--- src/rtl/adder_sched.sv ---
// Round-robin scheduler sharing one pipelined 4-operand adder among NREQ requesters.
// Tracks in-flight operations with a tag pipeline and returns each sum to its requester.
module adder_sched #(
    parameter int unsigned DSIZE   = 64,
    parameter int unsigned NREQ    = 4,
    parameter int unsigned IDW     = $clog2(NREQ),
    parameter int unsigned ADD_LAT = 2
) (
    input  logic                  clk,
    input  logic                  rst_n,
    input  logic [NREQ-1:0]       req_valid,
    input  logic [NREQ-1:0]       req_mask,
    input  logic [NREQ*DSIZE-1:0] req_a,
    input  logic [NREQ*DSIZE-1:0] req_b,
    input  logic [NREQ*DSIZE-1:0] req_c,
    input  logic [NREQ*DSIZE-1:0] req_d,
    output logic [NREQ-1:0]       req_ready,
    output logic [DSIZE-1:0]      add_a,
    output logic [DSIZE-1:0]      add_b,
    output logic [DSIZE-1:0]      add_c,
    output logic [DSIZE-1:0]      add_d,
    input  logic [DSIZE-1:0]      add_sum,
    output logic                  rsp_valid,
    output logic [IDW-1:0]        rsp_id,
    output logic [DSIZE-1:0]      rsp_sum,
    output logic                  busy
);

    localparam int unsigned NSTG = ADD_LAT + 1;
    localparam int unsigned PW   = IDW + 1;

    logic [IDW-1:0]   ptr_q, ptr_d;
    logic [NREQ-1:0]  elig, grant;
    logic             accept;
    logic [IDW-1:0]   gid;
    logic [PW-1:0]    idx;
    logic [IDW-1:0]   cand;

    logic [DSIZE-1:0] add_a_q, add_a_d;
    logic [DSIZE-1:0] add_b_q, add_b_d;
    logic [DSIZE-1:0] add_c_q, add_c_d;
    logic [DSIZE-1:0] add_d_q, add_d_d;

    logic [NSTG-1:0]          tag_v_q, tag_v_d;
    logic [NSTG-1:0][IDW-1:0] tag_id_q, tag_id_d;

    logic             rsp_valid_q, rsp_valid_d;
    logic [IDW-1:0]   rsp_id_q, rsp_id_d;
    logic [DSIZE-1:0] rsp_sum_q, rsp_sum_d;

    logic [DSIZE-1:0] op_a [NREQ];
    logic [DSIZE-1:0] op_b [NREQ];
    logic [DSIZE-1:0] op_c [NREQ];
    logic [DSIZE-1:0] op_d [NREQ];

    for (genvar g = 0; g < NREQ; g++) begin : g_unpack
        assign op_a[g] = req_a[g*DSIZE +: DSIZE];
        assign op_b[g] = req_b[g*DSIZE +: DSIZE];
        assign op_c[g] = req_c[g*DSIZE +: DSIZE];
        assign op_d[g] = req_d[g*DSIZE +: DSIZE];
    end

    // Search eligible requesters starting at ptr_q, wrapping past NREQ-1.
    always_comb begin
        elig   = req_valid & req_mask;
        grant  = '0;
        gid    = '0;
        accept = 1'b0;
        idx    = '0;
        cand   = '0;
        for (int unsigned k = 0; k < NREQ; k++) begin
            idx = {1'b0, ptr_q} + PW'(k);
            if (idx >= PW'(NREQ)) begin
                idx = idx - PW'(NREQ);
            end
            cand = idx[IDW-1:0];
            if (!accept && elig[cand]) begin
                accept      = 1'b1;
                gid         = cand;
                grant[cand] = 1'b1;
            end
        end
    end

    assign req_ready = grant;

    always_comb begin
        ptr_d   = ptr_q;
        add_a_d = add_a_q;
        add_b_d = add_b_q;
        add_c_d = add_c_q;
        add_d_d = add_d_q;
        if (accept) begin
            ptr_d   = (gid == IDW'(NREQ - 1)) ? '0 : gid + 1'b1;
            add_a_d = op_a[gid];
            add_b_d = op_b[gid];
            add_c_d = op_c[gid];
            add_d_d = op_d[gid];
        end
    end

    // Stage 0 always loads {accept, gid}; the last stage lines up with add_sum.
    always_comb begin
        tag_v_d     = {tag_v_q[NSTG-2:0], accept};
        tag_id_d    = {tag_id_q[NSTG-2:0], gid};
        rsp_valid_d = tag_v_q[NSTG-1];
        rsp_id_d    = tag_id_q[NSTG-1];
        rsp_sum_d   = tag_v_q[NSTG-1] ? add_sum : rsp_sum_q;
    end

    always_ff @(posedge clk or negedge rst_n) begin
        if (!rst_n) begin
            ptr_q       <= '0;
            add_a_q     <= '0;
            add_b_q     <= '0;
            add_c_q     <= '0;
            add_d_q     <= '0;
            tag_v_q     <= '0;
            tag_id_q    <= '0;
            rsp_valid_q <= 1'b0;
            rsp_id_q    <= '0;
            rsp_sum_q   <= '0;
        end else begin
            ptr_q       <= ptr_d;
            add_a_q     <= add_a_d;
            add_b_q     <= add_b_d;
            add_c_q     <= add_c_d;
            add_d_q     <= add_d_d;
            tag_v_q     <= tag_v_d;
            tag_id_q    <= tag_id_d;
            rsp_valid_q <= rsp_valid_d;
            rsp_id_q    <= rsp_id_d;
            rsp_sum_q   <= rsp_sum_d;
        end
    end

    assign add_a     = add_a_q;
    assign add_b     = add_b_q;
    assign add_c     = add_c_q;
    assign add_d     = add_d_q;
    assign rsp_valid = rsp_valid_q;
    assign rsp_id    = rsp_id_q;
    assign rsp_sum   = rsp_sum_q;
    assign busy      = (|tag_v_q) | rsp_valid_q;

endmodule

--- config.mk ---
export PLATFORM = asap7
export DESIGN_NAME = adder_sched
export DESIGN_NICKNAME = d
export VERILOG_FILES = /design/src/rtl/adder_sched.sv
export SDC_FILE = /design/constraint.sdc
export NUM_CORES = 1
export LEC_CHECK = 0
export ABC_AREA = 1
export BUFFER_PORTS_ARGS = -buffer_cell BUFx2_ASAP7_75t_R
export CAP_MARGIN = 20
export CELL_PAD_IN_SITES_DETAIL_PLACEMENT = 1
export CELL_PAD_IN_SITES_GLOBAL_PLACEMENT = 2
export CORE_AREA = 1 1 48.2 48.4
export CORNER = BC
export DETAILED_ROUTE_END_ITERATION = 10
export DIE_AREA = 0 0 49.2 49.4
export PLACE_DENSITY = 0.58
export SYNTH_ARGS = -nofsm -noshare
export SYNTH_HDL_FRONTEND = slang
export SYNTH_SLANG_ARGS = --single-unit
--- constraint.sdc ---
# times in ps, capacitances in fF
create_clock -name clk -period 400 [get_ports clk]
set_input_delay 80 -clock clk [delete_from_list [all_inputs] [get_ports clk]]
set_output_delay 80 -clock clk [all_outputs]
set_load 2 [all_outputs]
==> Yosys cells after proc, flatten, opt, wreduce, memory -nomap -nowiden <==
Index checks and enable logic that the tools add are counted.
{ "totals": {"inputBits": 1098, "reg_bits": 334} }
{ "classes": {"eq_ne": 1, "n_addsub": 8, "reduce_logical": 11, "order_cmp": 13, "muxes": 45, "n_bitwise": 6} }
{ "ops": {"columns": ["operator", "count"], "rows": [
  ["64-bit binary-select mux with 2-bit select", 4],
  ["64-bit two-way mux", 8],
  ["2-bit two-way mux", 9],
  ["4-bit two-way mux", 4],
  ["3-bit greater-or-equal comparator (second input constant)", 4],
  ["2-bit by 3-bit less-than comparator with 1-bit output (second input constant)", 4],
  ["1-bit two-way mux", 12],
  ["4-bit OR", 3],
  ["1-bit binary-select mux with 2-bit select", 4],
  ["1-bit demux with 2-bit select", 4],
  ["2-bit by 1-bit greater-or-equal comparator with 1-bit output (second input constant)", 4],
  ["2-bit by 1-bit subtractor with 2-bit output (second input constant)", 4],
  ["1-bit logical AND", 7],
  ["2-bit by 2-bit adder with 3-bit output (second input constant)", 2],
  ["4-bit AND", 1],
  ["2-bit by 1-bit adder with 3-bit output (second input constant)", 1],
  ["2-bit by 3-bit greater-or-equal comparator with 1-bit output (second input constant)", 1],
  ["1-bit logical NOT", 3],
  ["2-bit inverter with 3-bit output", 1],
  ["3-bit OR reduction", 1],
  ["2-bit by 1-bit adder with 2-bit output (second input constant)", 1],
  ["2-bit == test (second input constant)", 1],
  ["1-bit OR", 1]
]} }

==> Longest topological paths before layout <==
{ "logic_depth": {"ltp_word": 18, "ltp_mapped": 15, "ltp_nobuf": 12} }

==> Least setup slack after synthesis <==
Ideal clock, no wire load.
{ "synth_timing": {"path_type": "in2out", "startpoint": "input req_mask[3]", "endpoint": "output req_ready[3]", "t_required_ps": 320.0, "t_arrival_ps": 245.6, "slack_ps": 74.4, "path_buffers": 2, "cell_stages": 11, "path_cell_list": "AOI21x1 -> INVx1 -> AOI22x1 -> NAND2x2 -> INVx1 -> AOI21x1 -> INVx2 -> NOR2x2 -> BUFx4f -> BUFx3 -> NOR2x1"} }
{ "synth_via": {"elab_chain_cells": 13} }
{ "synth_rtl": {"columns": ["item", "line", "text"], "rows": [
  ["from (decl)", "12", "input logic [NREQ-1:0] req_mask,"],
  ["4-bit AND (*)", "65", "elig = req_valid & req_mask;"],
  ["1-bit binary-select mux with 2-bit select", "77", "if (!accept && elig[cand]) begin"],
  ["1-bit two-way mux (implied by the code)", "77", null],
  ["1-bit two-way mux", "77", null],
  ["1-bit logical NOT", "77", null],
  ["1-bit logical AND", "77", null],
  ["1-bit two-way mux", "77", null],
  ["1-bit logical NOT", "77", null],
  ["1-bit logical AND", "77", null],
  ["1-bit two-way mux", "77", null],
  ["1-bit logical NOT", "77", null],
  ["1-bit logical AND", "77", null],
  ["4-bit two-way mux (*)", "77", null],
  ["to (decl)", "17", "output logic [NREQ-1:0] req_ready,"]
]} }
Every way passes the cells marked *; elsewhere a longest branch is shown, timed or not. The select of a mux whose other input is x is not followed.

==> Worst setup path in the final report <==
{ "layout_timing": {"startpoint": "register ptr_q[0]", "endpoint": "output req_ready[0]"} }
{ "layout_via": {"elab_chain_cells": 14} }
{ "layout_rtl": {"columns": ["item", "line", "text"], "rows": [
  ["from (decl)", "32", "logic [IDW-1:0] ptr_q, ptr_d;"],
  ["from (signal assigned)", "124", "ptr_q <= ptr_d;"],
  ["branches (longest 13 deep; another with 2-bit by 1-bit adder with 3-bit output)", null, null],
  ["4-bit two-way mux (*)", "77", null]
]} }
Every way passes the cells marked *. The select of a mux whose other input is x is not followed.

==> results.cfg <==
[routing]
routedLengthm2_mm = 8.570
viasPerCell = 7.366
antenna_left = 0
dr.pass1.iters = 4
drt-initial-drc-count = 526
dr_wl_m3_mm = 9.417
drt_wl_total_mm = 22.98
num_vias = 42625
wl_per_cell_um = 3.971
remaining_drc_errors = 0
dr_wl_m4_mm = 2.922

[setup_path]
critPathMaxFanout = 5
critPathCapture = req_ready[0]
crit_type = reg -> out
r2r-start = ptr_q[0]
ff2ff_path_depth = 15
end_kind = output port
r2r-end = add_a[56]
crit_required_ps = 320
arrival_ps = 301
ff2ff_setup_slack_ps = 22
worstSetupStartpointType = flip-flop
setup.worst_path.start = ptr_q[0]

[place]
io_buffers = 1425
place_ws_ps = 32.81
dp_cells = 5621
post-dp-hpwl_mm = 19.19
gp_congestion = 0.5873

[global_routing]
grt_pass1_wl_mm = 30.99
grt_pass1_vias = 39999
grt_usage_pct = 10.96
grt_max_degree = 62
gr-total-overflow = 0

[yosys]
synthTopCellsByArea = DFFASRHQNx1 27%, OAI21x1 19%, NAND3x1 18%, AOI21x1 13%, NAND2x1 9.9%
synth_area_um2 = 466.3
yosysSeqAreaShare_pct = 27.15
yosys.area_share.simple_pct = 29.33
yosys_warnings = 1
synth_comb_area_leader = compound AO/OA/AOI/OAI gates
synth_top_area_cell = DFFASRHQNx1
synth-compound-area-share_pct = 33.91
syn_area_per_cell_um2 = 0.1318
synth_cells = 3539
synth_seq_cells = 334
synth_adder_area_share_pct = 0
yosysUniqueCellTypes = 30
synth-xor-area-share_pct = 0.06879
synth_top_area_share_pct = 27.15

[layout]
drive_gt1_share_pct = 34.68
area_growth_pct = 32.55
fin_cells = 5787
final_common_cell = BUFx2
multiInputGateArea_um2 = 295.5
mostFrequentLayoutCells = 1530 x BUFx2, 776 x OAI21x1, 529 x AOI21x1
register_area_um2 = 126.6
fillers = 12354
insertedDiodeCount = 0
layout.nets = 6429

[clock_tree]
clock_path_buffers = 3
path_clk_slew_ps = 14
cts_root_buffer = BUFx16f
cts_buffers = 24
cts_tree = built
cts_sinks = 334
htreeDepth = 1
clk-insertion-delay-late_ps = 72

[timing]
setup_tns_ps = 0
finalClockSkew_ps = 8.826
finalCriticalPeriod_ps = 381.4
hold_violations = 0
slew_violations = 0
fmax_mhz = 2622
min_period_over_period_pct = 95.34
max_slew_margin_pct = 41.31
fin_ws_ps = 18.63
tightest_slew_ps = 187.8
rsz0062_at_grt = no
fin_hold_ws_ps = 19.32
setup_viol = 0

[floorplanning]
start_util_pct = 20.93
placementRows = 175
fp.dieArea_mm2 = 0.002430
die_w_um = 49.20
core_area_mm2 = 0.002227
die_h_um = 49.40
io_pins = 1426

[worst_hold_path]
min_path_type = in -> reg

[run]
drv_cap = 0

[run_status]
status = completed
## cell families after synthesis
kind of cell,Yosys count
AOI/OAI and AO/OA,1371
xor gates and xnor gates,2
buffers and inverters,700
DFF,334
other,1
and+or+nand+nor,1131
## Yosys cell counts
cell / number
BUFx6f: 5
AND4x1: 3
AND5x1: 1
AOI211x1: 1
NAND3x1: 513
DFFASRHQNx1: 334
INVx1: 341
AND3x1: 1
NOR2x2: 2
AOI22x1: 1
NAND2x1: 526
OAI21x1: 776
NAND2x2: 4
AOI21x1: 529
XNOR2x2: 1
XOR2x2: 1
INVx2: 3
BUFx2: 254
BUFx3: 62
BUFx5: 11
OR3x1: 1
AO21x1: 64
OR4x1: 2
AND2x2: 1
BUFx4: 1
BUFx8: 10
OR2x2: 1
BUFx4f: 13
TIEHIx1: 1
NOR2x1: 76
## sequential cells by signal, summed over array words and instances (netlist names)
signal,cells
add_a,64
add_b,64
add_c,64
add_d,64
rsp_sum,64
tag_id_d,4
tag_v_q,3
ptr_q,2
rsp_id,2
rsp_id_d,2
rsp_valid,1
## worst max-delay path, cell delays in order, from the launching register on
cell,delay (ps)
DFFASRHQNx1,48
BUFx6f,18
BUFx4f,14
XNOR2x2,31
OAI21x1,10
NAND2x2,13
NAND2x2,15
NOR2x1,15
AND3x1,15
OR4x1,26
BUFx2,19
## how the worst min path moves through the flow
stage	startpoint	endpoint	slack, ps	depth (start not counted)
floorplan	rsp_id_d[0]	rsp_id[0]	31	1
finish	add_sum[35]	rsp_sum[35]	19	2
detailed placement	tag_id_d[5]	rsp_id_d[1]	32	1
global route	add_sum[35]	rsp_sum[35]	14	2
CTS	req_d[7]	add_d[7]	0.06	5
global placement	tag_id_d[5]	rsp_id_d[1]	31	1
## routing by layer
| layer | track usage (%) | vias to the layer above | share of wire, % |
|---|---|---|---|
| M7 | 0 | - | 0 |
| M6 | 0 | 0 | 0 |
| M5 | 5.519 | 0 | 9.0 |
| M4 | 6.632 | 910 | 13 |
| M3 | 19.03 | 2628 | 41 |
| M2 | 23.40 | 24004 | 37 |
| M1 | - | 15083 | - |
## cell type report
class,count,share of cell area (%)
inverters,344,2.456
clock buffers,32,1.896
well taps,438,2.066
multi-input cells,2504,47.81
tie cells,334,2.364
flip-flops and latches,334,20.48
repair buffers,1789,22.72
clock inverters,12,0.2029
## timing repair
item | in CTS | in global routing
setup buffers | 15 | 0
setup endpoints to repair | 4 | 1
endpoints found under the hold margin | 94 | 0
resized for setup | 11 | 1
pin swaps | 8 | 0
cloned | 0 | 0
hold buffers | 107 | 0
## per-stage QoR
step | util (%) | area, µm²
after floorplan | - | 480.9
after global placement | 26.74 | 595.6
after detailed placement | 26.74 | 595.6
after CTS | 27.75 | 618.1
after global routing | 27.75 | 618.1
final | 27.75 | 618.1
Power is not shown: default switching activity piles up to over one toggle a cycle in this logic, so the estimate is an artifact.
